The PDK used here is ASAP7 with modified .lib files: the timing, capacitance and power values were changed, while the .lef, .gds and wire RC files are unchanged. All results below are for the modified .lib, and differ from what the original PDK gives.

===== src/rtl/global_list_relay_pkg.sv =====
// Shared types and helpers for the list relay: drain modes, handshake states
// and index sizing.
package global_list_relay_pkg;

  localparam int MAX_DEPTH = 64;

  typedef enum logic [1:0] {
    RELAY_FIFO = 2'd0,
    RELAY_LIFO = 2'd1,
    RELAY_SUM  = 2'd2
  } relay_mode_e;

  typedef enum logic {
    FILL  = 1'b0,
    DRAIN = 1'b1
  } relay_state_e;

  // Index width that stays at least one bit wide for a single-entry list.
  function automatic int idx_width(input int depth);
    return (depth > 1) ? $clog2(depth) : 1;
  endfunction

endpackage


===== src/rtl/relay_list_store.sv =====
// DEPTH x DATA_W list register with one write port, two combinational read
// ports and the running sum of every element except the last slot.
module relay_list_store
  import global_list_relay_pkg::*;
#(
  parameter int DATA_W = 32,
  parameter int DEPTH  = 5,
  parameter int IDX_W  = idx_width(DEPTH)
) (
  input  logic              clk,
  input  logic              rst,
  input  logic              i_wr_en,
  input  logic [IDX_W-1:0]  i_wr_idx,
  input  logic [DATA_W-1:0] i_wr_data,
  input  logic [IDX_W-1:0]  i_rd_idx_a,
  input  logic [IDX_W-1:0]  i_rd_idx_b,
  output logic [DATA_W-1:0] o_rd_data_a,
  output logic [DATA_W-1:0] o_rd_data_b,
  output logic [DATA_W-1:0] o_prefix_sum
);

  logic [DATA_W-1:0] r_list [DEPTH];

  // NOTE: storage arrays are normally left unreset; this one is cleared because
  // the list must read back as all zero after reset.
  always_ff @(posedge clk or posedge rst) begin
    if (rst) begin
      for (int i = 0; i < DEPTH; i++) r_list[i] <= '0;
    end else begin
      for (int i = 0; i < DEPTH; i++) begin
        if (i_wr_en && (i_wr_idx == IDX_W'(i))) r_list[i] <= i_wr_data;
      end
    end
  end

  // NOTE: every variable assigned in always_comb gets a default first, so no
  // path through the block can leave it holding a value (no latch).
  always_comb begin
    o_rd_data_a = '0;
    o_rd_data_b = '0;
    for (int i = 0; i < DEPTH; i++) begin
      if (i_rd_idx_a == IDX_W'(i)) o_rd_data_a = r_list[i];
      if (i_rd_idx_b == IDX_W'(i)) o_rd_data_b = r_list[i];
    end
  end

  // NOTE: the accumulator uses blocking '=' because each iteration must see the
  // previous partial sum; registered state elsewhere uses '<=' only.
  // The final slot is excluded: its word is still on i_wr_data when the sum is used.
  always_comb begin
    o_prefix_sum = '0;
    for (int i = 0; i < DEPTH - 1; i++) o_prefix_sum = o_prefix_sum + r_list[i];
  end

endmodule


===== src/rtl/global_list_relay.sv =====
// Blocking-port list relay: fills DEPTH words from the input handshake, then
// drains them in FIFO order, LIFO order or as one modular sum.
module global_list_relay
  import global_list_relay_pkg::*;
#(
  parameter int DATA_W = 32,
  parameter int DEPTH  = 5,
  parameter int MODE   = 0
) (
  input  logic                       clk,
  input  logic                       rst,
  input  logic [DATA_W-1:0]          in_data,
  input  logic                       in_sync,
  output logic                       in_notify,
  output logic [DATA_W-1:0]          out_data,
  input  logic                       out_sync,
  output logic                       out_notify,
  output logic                       out_last,
  output logic [$clog2(DEPTH+1)-1:0] fill_level
);

  localparam int               IDX_W         = idx_width(DEPTH);
  localparam int               FL_W          = $clog2(DEPTH + 1);
  localparam relay_mode_e      MODE_E        = relay_mode_e'(2'(MODE));
  localparam logic [IDX_W-1:0] LAST_IDX      = IDX_W'(DEPTH - 1);
  localparam logic             FIRST_IS_LAST = (MODE_E == RELAY_SUM) || (DEPTH == 1);

  if (MODE < 0 || MODE > 2) begin : g_bad_mode
    $error("global_list_relay: MODE must be 0, 1 or 2");
  end
  if (DEPTH < 1 || DEPTH > MAX_DEPTH) begin : g_bad_depth
    $error("global_list_relay: DEPTH must be within 1..64");
  end

  relay_state_e      r_state;
  logic [IDX_W-1:0]  r_wr_idx;
  logic [IDX_W-1:0]  r_rd_idx;
  logic [FL_W-1:0]   r_fill_level;
  logic              r_in_notify;
  logic              r_out_notify;
  logic [DATA_W-1:0] r_out_data;
  logic              r_out_last;

  logic              w_in_xfer;
  logic              w_out_xfer;
  logic [IDX_W-1:0]  w_fifo_addr;
  logic [IDX_W-1:0]  w_lifo_addr;
  logic [DATA_W-1:0] w_rd_fifo;
  logic [DATA_W-1:0] w_rd_lifo;
  logic [DATA_W-1:0] w_prefix_sum;
  logic [DATA_W-1:0] w_first_word;
  logic [DATA_W-1:0] w_next_word;

  assign w_in_xfer  = r_in_notify && in_sync;
  assign w_out_xfer = r_out_notify && out_sync;

  // While filling, port A points at element 0 so the FIFO head is ready for the final edge.
  assign w_fifo_addr = (r_state == FILL) ? '0 : r_rd_idx + IDX_W'(1);
  assign w_lifo_addr = LAST_IDX - r_rd_idx - IDX_W'(1);

  relay_list_store #(
    .DATA_W (DATA_W),
    .DEPTH  (DEPTH),
    .IDX_W  (IDX_W)
  ) u_store (
    .clk          (clk),
    .rst          (rst),
    .i_wr_en      (w_in_xfer),
    .i_wr_idx     (r_wr_idx),
    .i_wr_data    (in_data),
    .i_rd_idx_a   (w_fifo_addr),
    .i_rd_idx_b   (w_lifo_addr),
    .o_rd_data_a  (w_rd_fifo),
    .o_rd_data_b  (w_rd_lifo),
    .o_prefix_sum (w_prefix_sum)
  );

  always_comb begin
    w_first_word = in_data;
    w_next_word  = w_rd_fifo;
    case (MODE_E)
      RELAY_FIFO: w_first_word = (DEPTH == 1) ? in_data : w_rd_fifo;
      RELAY_LIFO: begin
        w_first_word = in_data;
        w_next_word  = w_rd_lifo;
      end
      default:    w_first_word = w_prefix_sum + in_data;
    endcase
  end

  always_ff @(posedge clk or posedge rst) begin
    if (rst) begin
      r_state      <= FILL;
      r_wr_idx     <= '0;
      r_rd_idx     <= '0;
      r_fill_level <= '0;
      r_in_notify  <= 1'b1;
      r_out_notify <= 1'b0;
      r_out_data   <= '0;
      r_out_last   <= 1'b0;
    end else begin
      case (r_state)
        FILL: begin
          if (w_in_xfer) begin
            r_fill_level <= r_fill_level + FL_W'(1);
            if (r_wr_idx == LAST_IDX) begin
              r_state      <= DRAIN;
              r_in_notify  <= 1'b0;
              r_out_notify <= 1'b1;
              r_out_data   <= w_first_word;
              r_out_last   <= FIRST_IS_LAST;
            end else begin
              r_wr_idx <= r_wr_idx + IDX_W'(1);
            end
          end
        end
        DRAIN: begin
          if (w_out_xfer) begin
            if (!r_out_last) begin
              r_rd_idx   <= r_rd_idx + IDX_W'(1);
              r_out_data <= w_next_word;
              r_out_last <= (r_rd_idx + IDX_W'(1) == LAST_IDX);
            end else begin
              r_state      <= FILL;
              r_out_notify <= 1'b0;
              r_in_notify  <= 1'b1;
              r_wr_idx     <= '0;
              r_rd_idx     <= '0;
              r_fill_level <= '0;
              r_out_last   <= 1'b0;
            end
          end
        end
        default: r_state <= FILL;
      endcase
    end
  end

  assign in_notify  = r_in_notify;
  assign out_notify = r_out_notify;
  assign out_data   = r_out_data;
  assign out_last   = r_out_last;
  assign fill_level = r_fill_level;

endmodule


===== config.mk =====
export PLATFORM = asap7
export DESIGN_NAME = global_list_relay
export DESIGN_NICKNAME = d
export VERILOG_FILES = /design/src/rtl/global_list_relay_pkg.sv /design/src/rtl/relay_list_store.sv /design/src/rtl/global_list_relay.sv
export SDC_FILE = /design/constraint.sdc
export NUM_CORES = 1
export LEC_CHECK = 0
export BUFFER_PORTS_ARGS = -buffer_cell BUFx2_ASAP7_75t_R
export CORE_UTILIZATION = 57
export CORNER = TC
export DETAILED_ROUTE_END_ITERATION = 12
export HOLD_SLACK_MARGIN = 12.0
export PLACE_DENSITY = 0.8
export SETUP_SLACK_MARGIN = 15.0
export SLEW_MARGIN = 20
export SYNTH_ARGS = -nofsm -noshare
export SYNTH_HDL_FRONTEND = slang
export SYNTH_HIERARCHICAL = 1
export SYNTH_MINIMUM_KEEP_SIZE = 0
export SYNTH_SLANG_ARGS = --single-unit
export TC_NLDM_LIB_FILES = /design/modified/asap7sc7p5t_AO_RVT_TT_nldm_211120.lib /design/modified/asap7sc7p5t_INVBUF_RVT_TT_nldm_220122.lib /design/modified/asap7sc7p5t_OA_RVT_TT_nldm_211120.lib /design/modified/asap7sc7p5t_SIMPLE_RVT_TT_nldm_211120.lib /design/modified/asap7sc7p5t_SEQ_RVT_TT_nldm_220123.lib

===== constraint.sdc =====
# times in ps, capacitances in fF
create_clock -name clk -period 530 [get_ports clk]
set_input_delay 79.5 -clock clk [delete_from_list [all_inputs] [get_ports clk]]
set_output_delay 79.5 -clock clk [all_outputs]
set_load 1 [all_outputs]

===== asap7_excerpts/config.mk =====
# From asap7/config.mk (excerpt)
# The design's config.mk overrides what is set with ?=.
export DONT_USE_CELLS          = *x1p*_ASAP7* *xp*_ASAP7*
export DONT_USE_CELLS          += SDF* ICG*
export IO_PLACER_H             ?= M4
export IO_PLACER_V             ?= M5
export MIN_ROUTING_LAYER       ?= M2
export MIN_CLK_ROUTING_LAYER   ?= M4
export MAX_ROUTING_LAYER       ?= M7

===== asap7_excerpts/tech.lef =====
# From asap7/lef/asap7_tech_1x_201209.lef (excerpt)
LAYER M2
  TYPE ROUTING ;
  DIRECTION HORIZONTAL ;
  WIDTH 0.018 ;
  PITCH 0.045 0.036 ;
END M2
LAYER M3
  TYPE ROUTING ;
  DIRECTION VERTICAL ;
  PITCH 0.036 ;
  WIDTH 0.018 ;
END M3
LAYER M4
  TYPE ROUTING ;
  DIRECTION HORIZONTAL ;
  PITCH 0.048 ;
  WIDTH 0.024 ;
END M4
LAYER M5
  TYPE ROUTING ;
  DIRECTION VERTICAL ;
  PITCH 0.048 ;
  WIDTH 0.024 ;
END M5
LAYER M6
  TYPE ROUTING ;
  DIRECTION HORIZONTAL ;
  PITCH 0.064 ;
  WIDTH 0.032 ;
END M6
LAYER M7
  TYPE ROUTING ;
  DIRECTION VERTICAL ;
  PITCH 0.064 ;
  WIDTH 0.032 ;
  TYPE ROUTING ;
  DIRECTION VERTICAL ;
END M7
# From asap7/lef/asap7sc7p5t_28_R_1x_220121a.lef (excerpt)
SITE asap7sc7p5t
  CLASS CORE ;
  SIZE 0.054 BY 0.270 ;
END asap7sc7p5t

===== asap7_excerpts/setRC.tcl =====
# From asap7/setRC.tcl (excerpt)
# Resistance in kohm and capacitance in fF, per um of wire. Final timing uses extracted values instead.
set_layer_rc -layer M2 -resistance 4.62311E-02 -capacitance 1.84542E-01
set_layer_rc -layer M3 -resistance 3.63251E-02 -capacitance 1.53955E-01
set_layer_rc -layer M4 -resistance 2.03083E-02 -capacitance 1.89434E-01
set_layer_rc -layer M5 -resistance 1.93005E-02 -capacitance 1.71593E-01
set_layer_rc -layer M6 -resistance 1.18619E-02 -capacitance 1.76146E-01
set_layer_rc -layer M7 -resistance 1.25311E-02 -capacitance 1.47030E-01
set_wire_rc -signal -resistance 3.23151E-02 -capacitance 1.73323E-01
set_wire_rc -clock -resistance 5.13971E-02 -capacitance 1.44549E-01

===== asap7_excerpts/modified/cells.lib =====
/* modified .lib: these are not the original PDK's values */
/* Excerpt of the modified library that the flow read. It holds, for a selection of cell families,
   the type with the most instances after synthesis (run 1). It also covers part of the worst setup
   path after synthesis (run 1). Some of that path's arcs have their delay table, with only the
   index points near the path's slews and loads. Of an arc's conditions, only those that set its
   delay on the path are kept. The other tables are samples, cut to their first index points. All
   files have the units and conditions of the first. Other cells, attributes and tables are omitted.
   */
/* /design/modified/asap7sc7p5t_AO_RVT_TT_nldm_211120.lib (modified) */
library (asap7sc7p5t_AO_RVT_TT_nldm_211120) {
  delay_model : table_lookup;
  capacitive_load_unit (1,ff);
  leakage_power_unit : "1pW";
  time_unit : "1ps";
  voltage_unit : "1V";
  nom_voltage : 0.7;
  lu_table_template (delay_template_7x7_x1) {
    variable_1 : input_net_transition;
    variable_2 : total_output_net_capacitance;
  }
  cell (AO21x1_ASAP7_75t_R) {
    area : 0.08748;
    leakage_power () {
      value : 115.266;
    }
    pin (Y) {
      direction : output;
      function : "(A1 * A2) + (B)";
      max_capacitance : 46.08;
    }
    pin (A1) {
      direction : input;
      capacitance : 0.806236;
    }
    pin (A2) {
      direction : input;
      capacitance : 0.826529;
    }
    pin (B) {
      direction : input;
      capacitance : 0.827569;
    }
  }
  cell (AO221x1_ASAP7_75t_R) {
    area : 0.1458;
    pin (Y) {
      direction : output;
      function : "(A1 * A2) + (B1 * B2) + (C)";
      max_capacitance : 46.08;
      timing () {
        related_pin : "C";
        timing_sense : positive_unate;
        timing_type : combinational;
        when : "(A1 * !A2 * B1 * !B2)";
        cell_fall (delay_template_7x7_x1) {
          index_1 ("5, 10, 20");
          index_2 ("0.72, 1.44");
          values ( \
            "36.6696, 41.1484", \
            "38.218, 42.7165", \
            "41.2895, 45.8086" \
          );
        }
      }
    }
    pin (A1) {
      direction : input;
      capacitance : 0.684269;
    }
    pin (A2) {
      direction : input;
      capacitance : 0.634529;
    }
    pin (B1) {
      direction : input;
      capacitance : 0.750862;
    }
    pin (B2) {
      direction : input;
      capacitance : 0.703183;
    }
    pin (C) {
      direction : input;
      capacitance : 0.698404;
    }
  }
}
/* /design/modified/asap7sc7p5t_INVBUF_RVT_TT_nldm_220122.lib (modified) */
library (asap7sc7p5t_INVBUF_RVT_TT_nldm_211120) {
  lu_table_template (delay_template_7x7_x1) {
    variable_1 : input_net_transition;
    variable_2 : total_output_net_capacitance;
  }
  cell (BUFx2_ASAP7_75t_R) {
    area : 0.0729;
    leakage_power () {
      value : 114.598;
    }
    pin (Y) {
      direction : output;
      function : "A";
      max_capacitance : 92.16;
      timing () {
        related_pin : "A";
        timing_sense : positive_unate;
        timing_type : combinational;
        cell_rise (delay_template_7x7_x1) {
          index_1 ("10, 20");
          index_2 ("5.76, 11.52, 23.04");
          values ( \
            "22.7047, 31.9107, 50.1746", \
            "25.2281, 34.4319, 52.7335" \
          );
        }
      }
    }
    pin (A) {
      direction : input;
      capacitance : 0.577021;
    }
  }
  cell (INVx1_ASAP7_75t_R) {
    area : 0.04374;
    leakage_power () {
      value : 51.6704;
    }
    pin (Y) {
      direction : output;
      function : "!A";
      max_capacitance : 46.08;
      timing () {
        related_pin : "A";
        timing_sense : negative_unate;
        timing_type : combinational;
        cell_rise (delay_template_7x7_x1) {
          index_1 ("5, 10");
          index_2 ("0.72, 1.44");
          values ( \
            "6.07829, 8.6603", \
            "7.65544, 10.222" \
          );
        }
      }
    }
    pin (A) {
      direction : input;
      capacitance : 0.843102;
    }
  }
}
/* /design/modified/asap7sc7p5t_OA_RVT_TT_nldm_211120.lib (modified) */
library (asap7sc7p5t_OA_RVT_TT_nldm_211120) {
  lu_table_template (delay_template_7x7_x1) {
    variable_1 : input_net_transition;
    variable_2 : total_output_net_capacitance;
  }
  power_lut_template (power_template_7x7_x1) {
    variable_1 : input_transition_time;
    variable_2 : total_output_net_capacitance;
  }
  cell (OA21x2_ASAP7_75t_R) {
    area : 0.10206;
    leakage_power () {
      value : 186.713;
    }
    pin (Y) {
      direction : output;
      function : "(A1 * B) + (A2 * B)";
      max_capacitance : 92.16;
      internal_power () {
        related_pin : "B";
        when : "(!A1 * A2)";
        rise_power (power_template_7x7_x1) {
          index_1 ("5, 10");
          index_2 ("1.44, 2.88, 5.76");
          values ( \
            "0.169916, 0.178127, 0.186458", \
            "0.166293, 0.174257, 0.182801" \
          );
        }
      }
    }
    pin (A1) {
      direction : input;
      capacitance : 0.809839;
    }
    pin (A2) {
      direction : input;
      capacitance : 0.853941;
    }
    pin (B) {
      direction : input;
      capacitance : 0.836075;
    }
  }
  cell (OAI21x1_ASAP7_75t_R) {
    area : 0.11664;
    pin (Y) {
      direction : output;
      function : "(!A1 * !A2) + (!B)";
      max_capacitance : 46.08;
      timing () {
        related_pin : "B";
        timing_sense : negative_unate;
        timing_type : combinational;
        when : "(!A1 * A2)";
        cell_fall (delay_template_7x7_x1) {
          index_1 ("10, 20");
          index_2 ("0.72, 1.44, 2.88");
          values ( \
            "7.45971, 9.0307, 12.2374", \
            "9.43768, 11.4048, 14.7235" \
          );
        }
      }
    }
    pin (A1) {
      direction : input;
      capacitance : 1.6241;
    }
    pin (A2) {
      direction : input;
      capacitance : 1.39065;
    }
    pin (B) {
      direction : input;
      capacitance : 1.82601;
    }
  }
}
/* /design/modified/asap7sc7p5t_SIMPLE_RVT_TT_nldm_211120.lib (modified) */
library (asap7sc7p5t_SIMPLE_RVT_TT_nldm_211120) {
  lu_table_template (delay_template_7x7_x1) {
    variable_1 : input_net_transition;
    variable_2 : total_output_net_capacitance;
  }
  power_lut_template (power_template_7x7_x1) {
    variable_1 : input_transition_time;
    variable_2 : total_output_net_capacitance;
  }
  cell (AND2x2_ASAP7_75t_R) {
    area : 0.08748;
    leakage_power () {
      value : 178.245;
    }
    pin (Y) {
      direction : output;
      function : "(A * B)";
      max_capacitance : 92.16;
      timing () {
        related_pin : "B";
        timing_sense : positive_unate;
        timing_type : combinational;
        cell_fall (delay_template_7x7_x1) {
          index_1 ("5, 10");
          index_2 ("1.44, 2.88");
          values ( \
            "16.3465, 19.0078", \
            "17.8002, 20.4762" \
          );
        }
      }
    }
    pin (A) {
      direction : input;
      capacitance : 0.68149;
    }
    pin (B) {
      direction : input;
      capacitance : 0.742114;
    }
  }
  cell (FAx1_ASAP7_75t_R) {
    area : 0.20412;
    leakage_power () {
      value : 167.629;
    }
    pin (CON) {
      direction : output;
      function : "(!A * !B) + (!A * !CI) + (!B * !CI)";
      max_capacitance : 46.08;
      timing () {
        related_pin : "A";
        timing_sense : negative_unate;
        timing_type : combinational;
        cell_rise (delay_template_7x7_x1) {
          index_1 ("5, 10, 20");
          index_2 ("0.72, 1.44, 2.88");
          values ( \
            "22.9266, 29.652, 43.0293", \
            "24.8363, 31.6259, 44.9868", \
            "28.2534, 35.0346, 48.4487" \
          );
        }
      }
    }
    pin (SN) {
      direction : output;
      function : "(A * B * !CI) + (A * !B * CI) + (!A * B * CI) + (!A * !B * !CI)";
      max_capacitance : 46.08;
    }
    pin (A) {
      direction : input;
      capacitance : 2.19235;
    }
    pin (B) {
      direction : input;
      capacitance : 2.39605;
    }
    pin (CI) {
      direction : input;
      capacitance : 1.79335;
    }
  }
  cell (NAND2x1_ASAP7_75t_R) {
    area : 0.08748;
    leakage_power () {
      value : 74.8131;
    }
    pin (Y) {
      direction : output;
      function : "(!A) + (!B)";
      max_capacitance : 46.08;
      timing () {
        related_pin : "A";
        timing_sense : negative_unate;
        timing_type : combinational;
        cell_rise (delay_template_7x7_x1) {
          index_1 ("10, 20");
          index_2 ("1.44, 2.88, 5.76");
          values ( \
            "20.0033, 27.6094, 42.7499", \
            "24.7559, 32.4563, 47.596" \
          );
        }
      }
      internal_power () {
        related_pin : "B";
        rise_power (power_template_7x7_x1) {
          index_1 ("5, 10, 20");
          index_2 ("0.72, 1.44");
          values ( \
            "0.135726, 0.141126", \
            "0.130387, 0.134617", \
            "0.125105, 0.128323" \
          );
        }
      }
    }
    pin (A) {
      direction : input;
      capacitance : 1.47537;
    }
    pin (B) {
      direction : input;
      capacitance : 1.47559;
    }
  }
  cell (NOR2x1_ASAP7_75t_R) {
    area : 0.08748;
    leakage_power () {
      value : 62.3677;
    }
    pin (Y) {
      direction : output;
      function : "(!A * !B)";
      max_capacitance : 46.08;
      timing () {
        related_pin : "A";
        timing_sense : negative_unate;
        timing_type : combinational;
        cell_rise (delay_template_7x7_x1) {
          index_1 ("80, 160");
          index_2 ("2.88, 5.76");
          values ( \
            "25.1616, 35.3008", \
            "31.9168, 45.0577" \
          );
        }
      }
    }
    pin (A) {
      direction : input;
      capacitance : 1.08147;
    }
    pin (B) {
      direction : input;
      capacitance : 1.09855;
    }
  }
  cell (OR2x2_ASAP7_75t_R) {
    area : 0.08748;
    leakage_power () {
      value : 216.268;
    }
    pin (Y) {
      direction : output;
      function : "(A) + (B)";
      max_capacitance : 92.16;
      timing () {
        related_pin : "B";
        timing_sense : positive_unate;
        timing_type : combinational;
        cell_rise (delay_template_7x7_x1) {
          index_1 ("20, 40");
          index_2 ("1.44, 2.88");
          values ( \
            "27.9774, 32.0834", \
            "34.7784, 38.9722" \
          );
        }
      }
    }
    pin (A) {
      direction : input;
      capacitance : 0.673934;
    }
    pin (B) {
      direction : input;
      capacitance : 0.692616;
    }
  }
  cell (TIEHIx1_ASAP7_75t_R) {
    area : 0.04374;
    leakage_power () {
      value : 0.89437;
    }
    pin (H) {
      direction : output;
      function : "1";
    }
  }
  cell (XNOR2x2_ASAP7_75t_R) {
    area : 0.16038;
    leakage_power () {
      value : 193.96;
    }
    pin (Y) {
      direction : output;
      function : "(A * B) + (!A * !B)";
      max_capacitance : 92.16;
      timing () {
        related_pin : "B";
        timing_sense : negative_unate;
        timing_type : combinational;
        when : "!A";
        cell_fall (delay_template_7x7_x1) {
          index_1 ("20, 40, 80");
          index_2 ("1.44, 2.88");
          values ( \
            "28.6786, 31.4123", \
            "31.6213, 34.3513", \
            "35.8433, 38.5536" \
          );
        }
      }
    }
    pin (A) {
      direction : input;
      capacitance : 0.943475;
    }
    pin (B) {
      direction : input;
      capacitance : 0.912138;
    }
  }
}
/* /design/modified/asap7sc7p5t_SEQ_RVT_TT_nldm_220123.lib (modified) */
library (asap7sc7p5t_SEQ_RVT_TT_nldm_220123) {
  lu_table_template (delay_template_7x7) {
    variable_1 : input_net_transition;
    variable_2 : total_output_net_capacitance;
  }
  power_lut_template (passive_power_template_7x1) {
    variable_1 : input_transition_time;
  }
  cell (DFFASRHQNx1_ASAP7_75t_R) {
    area : 0.37908;
    leakage_power () {
      value : 346.266;
    }
    pin (QN) {
      direction : output;
      function : "IQN";
      max_capacitance : 46.08;
      timing () {
        related_pin : "CLK";
        timing_sense : non_unate;
        timing_type : rising_edge;
        cell_fall (delay_template_7x7) {
          index_1 ("5, 10, 20");
          index_2 ("5.76, 11.52");
          values ( \
            "104.032, 131.915", \
            "106.263, 134.152", \
            "110.602, 138.493" \
          );
        }
      }
    }
    pin (CLK) {
      direction : input;
      capacitance : 0.592511;
      internal_power () {
        when : "(!D * !RESETN * !SETN * !QN)";
        rise_power (passive_power_template_7x1) {
          index_1 ("5, 10, 20");
          values ( \
            "0.205601, 0.203363, 0.199606" \
          );
        }
      }
    }
    pin (D) {
      direction : input;
      capacitance : 0.718949;
    }
    pin (RESETN) {
      direction : input;
      capacitance : 0.946931;
    }
    pin (SETN) {
      direction : input;
      capacitance : 1.3817;
    }
    ff (IQN,IQNN) {
      clear : "!SETN";
      clocked_on : "CLK";
      next_state : "!D";
      preset : "!RESETN";
    }
  }
}

(results with the modified .lib)
==> The excerpt's cells in the synthesized netlist (run 1) <==
{ "synth_cells_by_type": {"columns": ["lib_cell", "count", "total_area_um2"], "rows": [
  ["INVx1", 278, 12.160],
  ["OA21x2", 238, 24.290],
  ["DFFASRHQNx1", 205, 77.711],
  ["NAND2x1", 199, 17.409],
  ["BUFx2", 92, 6.707],
  ["AO21x1", 69, 6.036],
  ["FAx1", 62, 12.655],
  ["AND2x2", 52, 4.549],
  ["AO221x1", 49, 7.144],
  ["XNOR2x2", 44, 7.057],
  ["OR2x2", 41, 3.587],
  ["OAI21x1", 18, 2.100],
  ["NOR2x1", 17, 1.487],
  ["TIEHIx1", 2, 0.087],
  ["other types (29)", 261, 37.412],
  ["total", 1627, 220.391]
]} }

==> Slew, load and delay along the worst setup path after synthesis (run 1) <==
OpenSTA, ideal clock, no wires.
{ "synth_launch": {"path_type": "reg2reg", "launch_clk_at_ps": 0.0} }
{ "synth_path_arcs": {"columns": ["lib_cell", "arc", "edge_in_out", "input_slew_ps", "load_cap_fF", "cell_delay_ps", "out_arrival_ps"], "rows": [
  ["DFFASRHQNx1", "CLK->QN", "rise->fall", 0.0, 9.80, 121.4, 121.4],
  ["NOR2x1", "A->Y", "fall->rise", 104.9, 3.10, 28.1, 149.5],
  ["XNOR2x2", "B->Y", "rise->fall", 36.4, 0.74, 29.8, 179.2],
  ["AND2x2", "B->Y", "fall->fall", 7.6, 0.58, 15.5, 194.8],
  ["BUFx2", "A->Y", "fall->fall", 6.2, 5.13, 20.8, 215.6],
  ["NAND2x1", "A->Y", "fall->rise", 17.3, 2.12, 27.1, 242.7],
  ["OR2x2", "B->Y", "rise->rise", 35.0, 0.58, 30.6, 273.3],
  ["BUFx2", "A->Y", "rise->rise", 10.0, 6.18, 23.4, 296.7],
  ["BUFx3", "A->Y", "rise->rise", 24.6, 13.73, 31.2, 327.9],
  ["OA222x2", "A2->Y", "rise->rise", 35.3, 1.82, 32.8, 360.6],
  ["OAI21x1", "B->Y", "rise->fall", 14.0, 0.70, 8.2, 368.8],
  ["AO221x1", "C->Y", "fall->fall", 12.3, 0.83, 39.6, 408.4],
  ["OA21x2", "B->Y", "fall->fall", 16.2, 0.72, 14.8, 423.2]
]} }
{ "synth_path_end": {"t_arrival_ps": 423.2, "required_time_ps": 519.8, "path_slack_ps": 96.6} }

(results with the modified .lib)
==> results of run 1 <==
==> worst min-delay path by stage <==
stage,from,to,slack (ps),depth (start not counted)
5_1_grt,in_data[31],u_store/r_list[31],15,2
4_1_cts,in_data[14],u_store/r_list[110],18,2
3_3_place_gp,rst,in_notify,77,2
2_1_floorplan,in_notify,in_notify,77,1
3_5_place_dp,rst,in_notify,78,2
6_report,in_data[16],u_store/r_list[80],19,2
==> repair_timing <==
| action | in CTS | in global routing |
|---|---|---|
| setup buffers | 0 | 0 |
| hold endpoints to repair | 1 | 0 |
| hold buffers | 2 | 0 |
==> final cells by class <==
cell class | count | area, um2
timing repair buffer | 103 | 8.56
multi-input combinational | 571 | 59.8
fill | 1291 | 86.3
inverter | 83 | 3.78
sequential | 205 | 77.7
tap | 118 | 3.44
clock inverter | 5 | 0.350
tie | 205 | 8.97
clock buffer | 38 | 5.70
==> routing by layer <==
layer | global-route usage (%) | vias to the layer above | part of all wire (%)
M5 | 1.74 | 2 | 1.8
M6 | 0 | 0 | 0
M1 | - | 3541 | -
M7 | 0 | - | 0
M3 | 21.7 | 767 | 48
M2 | 28.8 | 5539 | 35
M4 | 2.58 | 71 | 15
==> sequential cells by signal, summed over array words and instances (netlist names) <==
register        cells
u_store/r_list    160
out_data           32
fill_level          3
r_rd_idx            3
r_wr_idx            3
in_notify           1
out_last            1
out_notify          1
r_state             1
==> placed cells by master (no fill, tap or decap), drive strengths merged <==
cell type / instances
OR3: 11
NAND2: 167
XNOR2: 1
OA22: 22
AO221: 33
OA21: 195
OAI22: 7
OR2: 2
DFFASRHQN: 205
AND4: 3
INV: 88
NOR2: 10
AOI22: 1
AND2: 25
BUF: 141
OA222: 32
AND3: 4
AND5: 1
OA211: 2
AO21: 44
TIEHI: 205
OAI21: 7
XOR2: 1
AO22: 1
OR4: 2
==> worst register-to-register path: stages, from the launching register on <==
cell and delay (ps):
DFFASRHQNx1 94, INVx1 37, NAND2x1 31, INVx1 23, NAND2x1 27, OR3x1 45
BUFx6f 27, NAND2x1 144, OA21x2 24
==> power by group through the flow <==
| stage | clock [mW] | combinational (mW) | sequential, mW |
|---|---|---|---|
| 3_3_place_gp | 0 | 1.39 | 0.847 |
| 6_report | 0.391 | 1.41 | 0.844 |
| 4_1_cts | 0.391 | 1.40 | 0.843 |
| 3_5_place_dp | 0 | 1.40 | 0.848 |
| 2_1_floorplan | 0 | 1.23 | 0.826 |
| 5_1_grt | 0.406 | 1.46 | 0.856 |
==> summary.md, run 1 <==
| Metric | Value |
|---|---|
| Fin. Hold Viols | 0 |
| Worst R2R Path Depth | 8 |
| GRT overflow | 0 |
| Core box area | 255 um2 |
| Mapped cell area | 147 um2 |
| Die Area | 326 um2 |
| Pre-CTS setup slack | 111 ps |
| Clock Skew | 7.08 ps |
| Initial Util | 57.8% |
| Crit path time final | 475 ps |
| Post_cts resized | 0 |
| Critical path buffers and inverters | 3 |
| Max stage delay on crit path | 94 ps |
| Maximum vdd drop | 7.18 mV |
| Max cap viols | 0 |
| CP max stage cell | DFFASRHQNx1 |
| Reg2reg end | u_store/r_list[48] |
| Crit-path max FO | 64 |
| Post-layout util | 66.1% |
| Slew Limit Fails | 0 |
| Fin cells | 1328 |
| WP depth | 8 |
| Post-route DRC | 0 |
| Final period utilization | 89.7% |
| Fmax | 2.10 GHz |
| Antenna-violating nets left | 0 |
| DR vias/cell | 7.47 |
| CTS buffer count | 26 |
| PD cells | 15700 nW/um2 |
| Worst EP required | 584 ps |
| CTS clk-pin slew, worst paths | 14 ps |
| Critical path class | reg2reg |
| R2R Setup Slk | 55 ps |
| First-pass GRT wire length | 4740 um |
| Slew @ Worst Pin | 271 ps |
| Clock sinks | 205 |
| Drt first pass iters | 4 |
| Kind of cell adding the most delay to the critical path | simple AND/OR/NAND/NOR gates |
| Final total power | 2.64 mW |
| Gpl congestion | 0.584 |
| Pint | 1.49 mW |
| Mapped Cells | 935 |
| Min Hold Slack | 19.5 ps |
| Post-Layout Inst Area | 168 um2 |
| Port buffer count | 73 |
| Final #Nets | 1231 |
| HPWL after DPL | 1960 um |
| Share of cells above drive strength 1 | 35.7% |
| Vias | 9920 |
| Status | finished, final reports clean |
| Crit-path most repeated cell | NAND2x1 |
| Yosys Warn Count | 33 |
| Die Height | 18.1 um |
| Net Sw Frac | 43.5% |
| Net Sw Power | 1.15 mW |
| Fin worst setup slack | 54.8 ps |
| Critical path destination | u_store/r_list[48] |
| Cell Chain, Critical Path | INVx1, NAND2x1, INVx1, NAND2x1, OR3x1, BUFx6f, NAND2x1, OA21x2 |
| Clock power share | 14.8% |
| Die Wd | 18.1 um |
| Sequential Power Share | 31.9% |
| H-tree Lvls | 1 |
| Post-DP Area | 162 um2 |
| Vias in the first global route | 8915 |
| Syn Area/Cell | 0.157 um2 |
| Startpoint type of the worst setup path | flop |
| WL/cell | 2.26 um |
| Worst-skew pair later-pin latency | 78 ps |
| M2 WL | 1060 um |
| Number of DRC markers in iteration 0 | 287 |
| Worst rel slew slack | 15.2% |
| Post-placement cell count | 1283 |
| RSZ-0062 raised after global routing | no |
| I/O pins | 74 |
| Row Count | 59 |
| FF-to-FF Start | in_notify |
| Largest net degree at the start of global routing | 74 |
| M3 WL post-DR | 1440 um |
| Hold Crit Class | in2reg |
| Worst-case clock buffer depth | 3 |
| Number of diodes | 0 |
| Total Routing Usage GR | 11.1% |
| Leak pwr | 119 nW |
| CTS tree | done |
| Gate power share | 53.3% |
| Critical path startpoint | in_notify |
| Area grow syn2layout | 14.5% |
| Total wire length | 3000 um |
| Root Driver | BUFx4 |
| CP arrival | 530 ps |
| Routed length on M4 | 440 um |
| Final setup violation count | 0 |
| CP Capture Type | flop |
| Final setup TNS | 0 ps |
No activity file was read; power rests on OpenSTA's default activity.
==> inputs of run 2 (changes only) <==
--- a/config.mk
+++ b/config.mk
@@ -5,6 +5,7 @@
 export SDC_FILE = /design/constraint.sdc
 export NUM_CORES = 1
 export LEC_CHECK = 0
+export ABC_AREA = 1
 export BUFFER_PORTS_ARGS = -buffer_cell BUFx2_ASAP7_75t_R
 export CORE_UTILIZATION = 57
 export CORNER = TC
(results with the modified .lib)
==> summary.md, run 2 <==
| Metric | Value |
|---|---|
| Status | finished, final reports clean (unchanged) |
| Fin. Hold Viols | 0 (unchanged) |
| Crit-path max FO | 24 (was 64) |
| Core box area | 263 um2 (was 255 um2) |
| CTS tree | done (unchanged) |
| Final total power | 0.877 mW (was 2.64 mW) |
| Number of DRC markers in iteration 0 | 278 (was 287) |
| Fin worst setup slack | 120 ps (was 54.8 ps) |
| Hold Crit Class | in2async (was in2reg) |
| CTS buffer count | 26 (unchanged) |
| Worst-skew pair later-pin latency | 78 ps (about the same) |
| CTS clk-pin slew, worst paths | 13 ps (was 14 ps) |
| Die Wd | 18.3 um (was 18.1 um) |
| Total wire length | 2910 um (was 3000 um) |
| Startpoint type of the worst setup path | flop (unchanged) |
| Commonest non-fill, non-tap cells in the layout | 205 x DFFASRHQNx1, 205 x TIEHIx1, 191 x NOR2x1, 163 x AO21x1, 86 x INVx1 (was 205 x DFFASRHQNx1, 205 x TIEHIx1, 195 x OA21x2, 167 x NAND2x1, 78 x INVx1) |
| Total Routing Usage GR | 10.4% (was 11.1%) |
| Post-route DRC | 0 (unchanged) |
| HPWL after DPL | 1740 um (was 1960 um) |
| Initial Util | 57.5% (was 57.8%) |
| Drt first pass iters | 4 (unchanged) |
| Area grow syn2layout | 14.1% (was 14.5%) |
| WL/cell | 2.15 um (was 2.26 um) |
| CP Capture Type | flop (unchanged) |
| Number of flip-flops under the largest register name | 160 (unchanged) |
| Crit path time final | 410 ps (was 475 ps) |
| Fillers | 1326 (was 1291) |
| Antenna-violating nets left | 0 (unchanged) |
| Final #Nets | 1248 (was 1231) |
| Maximum vdd drop | 3.17 mV (was 7.18 mV) |
| Slew Limit Fails | 0 (unchanged) |
| Worst rel slew slack | 24.3% (was 15.2%) |
| Post-DP Area | 165 um2 (was 162 um2) |
| Fmax | 2.44 GHz (was 2.10 GHz) |
| Post-Layout Inst Area | 173 um2 (was 168 um2) |
| Max cap viols | 0 (unchanged) |
| H-tree Lvls | 1 (unchanged) |
| Slew @ Worst Pin | 242 ps (was 271 ps) |
| Post-CTS setup buffer count | 0 (unchanged) |
| Largest register by flop count | u_store/r_list (unchanged) |
| CP arrival | 462 ps (was 530 ps) |
| Die Height | 18.3 um (was 18.1 um) |
| Pre-CTS setup slack | 129 ps (was 111 ps) |
| Clock Skew | 6.70 ps (was 7.08 ps) |
| RSZ-0062 raised after global routing | no (unchanged) |
| Final setup TNS | 0 ps (unchanged) |
| Yosys Warn Count | 33 (unchanged) |
| Worst EP required | 582 ps (was 584 ps) |
| Vias | 9435 (was 9920) |
| Largest net degree at the start of global routing | 161 (was 74) |
| Fin cells | 1349 (was 1328) |
| DR vias/cell | 6.99 (was 7.47) |
| First-pass GRT wire length | 4570 um (was 4740 um) |
| Leak pwr | 122 nW (was 119 nW) |
| Port buffer count | 73 (unchanged) |
| Post_cts resized | 0 (unchanged) |
| Mapped cell area | 151 um2 (was 147 um2) |
| Share of cells above drive strength 1 | 26.2% (was 35.7%) |
| Final period utilization | 77.3% (was 89.7%) |
| PD cells | 5080 nW/um2 (was 15700 nW/um2) |
| Vias in the first global route | 8409 (was 8915) |
| Syn Area/Cell | 0.160 um2 (was 0.157 um2) |
| Clock sinks | 205 (unchanged) |
| Worst-case clock buffer depth | 3 (unchanged) |
| Cts hold-fix bufs | 0 (was 2) |
| I/O pins | 74 (unchanged) |
| GRT overflow | 0 (unchanged) |
| Final setup violation count | 0 (unchanged) |
| Number of diodes | 0 (unchanged) |
| Die Area | 335 um2 (was 326 um2) |
| Row Count | 60 (was 59) |
| Mapped Cells | 948 (was 935) |
| Root Driver | BUFx4 (unchanged) |
| Critical path class | reg2reg (unchanged) |
| Post-placement cell count | 1301 (was 1283) |
| Gpl congestion | 0.551 (was 0.584) |
[run 2: worst paths after layout]
path / start / endpoint / slack [ps] / cells past startpoint
max reg2reg: r_rd_idx[0] / out_data[15] / 120 / 12
max in group asynchronous: rst / in_notify / 349 / 3
min in group clk: in_data[1] / u_store/r_list[65] / 30 / 2
max: r_rd_idx[0] / out_data[15] / 120 / 12
min: rst / u_store/r_list[66] / 25 / 4
min reg2reg: out_data[10] / out_data[10] / 77 / 3
[run 2: report_power, final]
part	internal [mW]	switching (mW)	total [mW]
clock network	0.221	0.186	0.407
registers	0.303	0.0132	0.316
logic	0.0616	0.0916	0.153
total	0.586	0.291	0.877
[run 2: metal layers]
layer  track usage [%]  wire length [um]  vias up
M4                2.39               411       74
M5                2.06                73        0
M1                   -                 -     3442
M2                27.0              1050     5170
M7                   0                 0        -
M3                19.9              1370      749
M6                   0                 0        0
[run 2: worst max-delay path, cell delays in order (launching register included)]
cell and delay [ps]:
DFFASRHQNx1 99, NOR2x1 22, XOR2x2 31, NOR2x1 13
INVx2 14, AND3x1 23, INVx1 35, BUFx3 48
OA22x2 28, OA211x2 28, INVx1 10, NOR3x1 13
NOR2x2 11
[run 2: final cells by class]
type	instances	area [um2]	area share (%)
Clock buffer	45	6.44	3.73
Inverter	94	4.32	2.50
Multi-Input combinational cell	586	63.3	36.7
Timing Repair Buffer	94	8.37	4.85
Sequential cell	205	77.7	45.0
Tie cell	205	8.97	5.19
Tap cell	120	3.50	2.03
[run 2: metrics by stage]
step | utilization, % | hold WS (ps)
5_1_grt | 65.6 | 22.0
4_1_cts | 65.2 | 26.8
6_report | 65.6 | 25.3
3_5_place_dp | 62.8 | 77.7
2_1_floorplan | - | 77.0
3_3_place_gp | 62.8 | 77.5
==> inputs of run 3 (changes only) <==
==> constraint.sdc (replaced) <==
# times in ps, capacitances in fF
create_clock -name clk -period 336 [get_ports clk]
set_input_delay 50.4 -clock clk [delete_from_list [all_inputs] [get_ports clk]]
set_output_delay 50.4 -clock clk [all_outputs]
set_load 1 [all_outputs]
(results with the modified .lib)
==> summary.md, run 3 (synthesized netlist as in run 2, its figures left out) <==
| Metric | Value |
|---|---|
| R2R Setup Slk | 4 ps (was 120 ps) |
| Die Wd | 18.3 um (unchanged) |
| CP arrival | 384 ps (was 462 ps) |
| FF-to-FF Start | r_rd_idx[0] (unchanged) |
| Status | finished, final reports clean (unchanged) |
| Number of DRC markers in iteration 0 | 244 (was 278) |
| Largest register by flop count | u_store/r_list (unchanged) |
| Pre-CTS setup slack | 5.04 ps (was 129 ps) |
| RSZ-0062 raised after global routing | yes (was no) |
| Die Area | 335 um2 (unchanged) |
| Fillers | 1226 (was 1326) |
| Gate power share | 20.0% (was 17.5%) |
| Vias | 9957 (was 9435) |
| Hold path startpoint | in_data[31] |
| Hold path cells | 3 |
| Net Sw Power | 0.473 mW (was 0.291 mW) |
| Final setup violation count | 0 (unchanged) |
| Vias in the first global route | 8890 (was 8409) |
| Clock power share | 44.6% (was 46.5%) |
| Reg2reg end | out_data[16] (was out_data[15]) |
| Crit-path most repeated cell | NOR2x2 |
| Fin worst setup slack | 4.23 ps (was 120 ps) |
| CP Capture Type | flop (unchanged) |
| Post-Layout Inst Area | 183 um2 (was 173 um2) |
| Share of cells above drive strength 1 | 35.1% (was 26.2%) |
| Sequential Power Share | 35.5% (was 36.1%) |
| Worst R2R Path Depth | 12 (unchanged) |
| Number of flip-flops under the largest register name | 160 (unchanged) |
| Crit path time final | 332 ps (was 410 ps) |
| Largest net degree at the start of global routing | 65 (was 161) |
| Gpl congestion | 0.547 (was 0.551) |
| Fin cells | 1455 (was 1349) |
| Max cap viols | 0 (unchanged) |
| Hold Crit Class | in2reg (was in2async) |
| Startpoint type of the worst setup path | flop (unchanged) |
| I/O pins | 74 (unchanged) |
| Hold Path End | u_store/r_list[63] |
| H-tree Lvls | 1 (unchanged) |
| Post-layout util | 69.3% (was 65.6%) |
| Total wire length | 2910 um (about the same) |
| CP max stage cell | DFFASRHQNx1 (unchanged) |
| Root Driver | BUFx4 (unchanged) |
| Crit-path max FO | 12 (was 24) |
| Critical path class | reg2reg (unchanged) |
| Commonest non-fill, non-tap cells in the layout | 205 x DFFASRHQNx1, 205 x TIEHIx1, 189 x NOR2x1, 163 x AO21x1, 138 x BUFx2 (was 205 x DFFASRHQNx1, 205 x TIEHIx1, 191 x NOR2x1, 163 x AO21x1, 86 x INVx1) |
| CTS clk-pin slew, worst paths | 13 ps (about the same) |
| Slew Limit Fails | 0 (unchanged) |
| Die Height | 18.3 um (unchanged) |
| Antenna-violating nets left | 0 (unchanged) |
| Area grow syn2layout | 20.6% (was 14.1%) |
| Cell Chain, Critical Path | NOR2x1, XOR2x2, NOR2x2, INVx3, AND3x1, INVx2, BUFx6f, OA22x2, OA211x2, INVx1, NOR3x1, NOR2x2 (was NOR2x1, XOR2x2, NOR2x1, INVx2, AND3x1, INVx1, BUFx3, OA22x2, OA211x2, INVx1, NOR3x1, NOR2x2) |
| Slew @ Worst Pin | 167 ps (was 242 ps) |
| Drt first pass iters | 4 (unchanged) |
| Net Sw Frac | 33.7% (was 33.2%) |
| Maximum vdd drop | 6.82 mV (was 3.17 mV) |
| Leak pwr | 135 nW (was 122 nW) |
| Core box area | 263 um2 (unchanged) |
| Fmax | 3.01 GHz (was 2.44 GHz) |
| Port buffer count | 73 (unchanged) |
| Number of diodes | 0 (unchanged) |
| Worst-case clock buffer depth | 3 (unchanged) |
| GRT overflow | 0 (unchanged) |
| Final period utilization | 98.7% (was 77.3%) |
| WL/cell | 2.00 um (was 2.15 um) |
| Final #Nets | 1355 (was 1248) |
| Clock sinks | 205 (unchanged) |
| First-pass GRT wire length | 4610 um (was 4570 um) |
| Final setup TNS | 0 ps (unchanged) |
| Post-placement cell count | 1325 (was 1301) |
| Critical path buffers and inverters | 4 (unchanged) |
| Worst-skew pair later-pin latency | 79 ps (was 78 ps) |
| CTS tree | done (unchanged) |
| CTS buffer count | 26 (unchanged) |
| Post-route DRC | 0 (unchanged) |
| Max stage delay on crit path | 86 ps (was 99 ps) |
| Row Count | 60 (unchanged) |
| Kind of cell adding the most delay to the critical path | flip-flops (was buffers and inverters) |
| Pint | 0.931 mW (was 0.586 mW) |
| Fin. Hold Viols | 0 (unchanged) |
| Worst rel slew slack | 47.9% (was 24.3%) |
| Critical path startpoint | r_rd_idx[0] (unchanged) |
| DR vias/cell | 6.84 (was 6.99) |
| Worst EP required | 388 ps (was 582 ps) |
| PD cells | 7690 nW/um2 (was 5080 nW/um2) |
| Initial Util | 57.5% (unchanged) |
| Post-DP Area | 169 um2 (was 165 um2) |
| HPWL after DPL | 1810 um (was 1740 um) |
| Clock Skew | 7.86 ps (was 6.70 ps) |
| Total Routing Usage GR | 10.3% (was 10.4%) |
==> run 3: power by group through the flow <==
stage          logic [mW]  registers, mW  clock network [mW]
2_1_floorplan       0.204          0.508                   0
3_3_place_gp        0.249          0.507                   0
3_5_place_dp        0.250          0.507                   0
4_1_cts             0.267          0.498               0.628
5_1_grt             0.293          0.499               0.652
6_report            0.280          0.498               0.626
==> run 3: worst max-delay path by stage <==
stage,endpoint,slack [ps],depth (start not counted)
3_5_place_dp,out_data[0],5,12
3_3_place_gp,out_data[0],6,12
4_1_cts,out_data[17],4,12
2_1_floorplan,out_data[13],5,12
6_report,out_data[16],4,12
5_1_grt,out_data[16],0.5,12
==> run 3: metal layers <==
metal,wire length [um],GRT usage [%]
M3,1420,20.4
M7,0,0
M2,1040,26.3
M5,71,1.91
M6,0,0
M4,381,2.21
==> run 3: what timing repair did <==
item | CTS | global route
pin swaps | 2 | 8
gates resized for setup | 16 | 29
hold buffers | 45 | 20
setup buffers | 12 | 6
hold endpoints to repair | 228 | 60
cloned | 2 | 1
setup endpoints to repair | 32 | 32
==> run 3: layout make-up <==
cell class                 count  area [um2]  area share, %
clock buffer                  42        6.09           3.34
tie                          205        8.97           4.91
timing repair buffer         201        17.6           9.65
tap                          120        3.50           1.92
clock inverter                 2       0.117         0.0639
inverter                      94        4.88           2.68
sequential                   205        77.7           42.6
multi-input combinational    586        63.7           34.9
==> run 3: tightest hold or removal path, delay by kind of cell <==
| family | cells | cell delay [ps] |
|---|---|---|
| AOI/OAI and AO/OA | 1 | 28 |
| buffers and inverters | 2 | 30 |
==> run 3: metrics by stage <==
| step | hold WS, ps | total power, mW |
|---|---|---|
| global placement | 71.1 | 0.756 |
| detailed placement | 72.6 | 0.757 |
| finish | 15.1 | 1.40 |
| floorplan | 61.1 | 0.711 |
| global route | 12.5 | 1.44 |
| CTS | 12.0 | 1.39 |
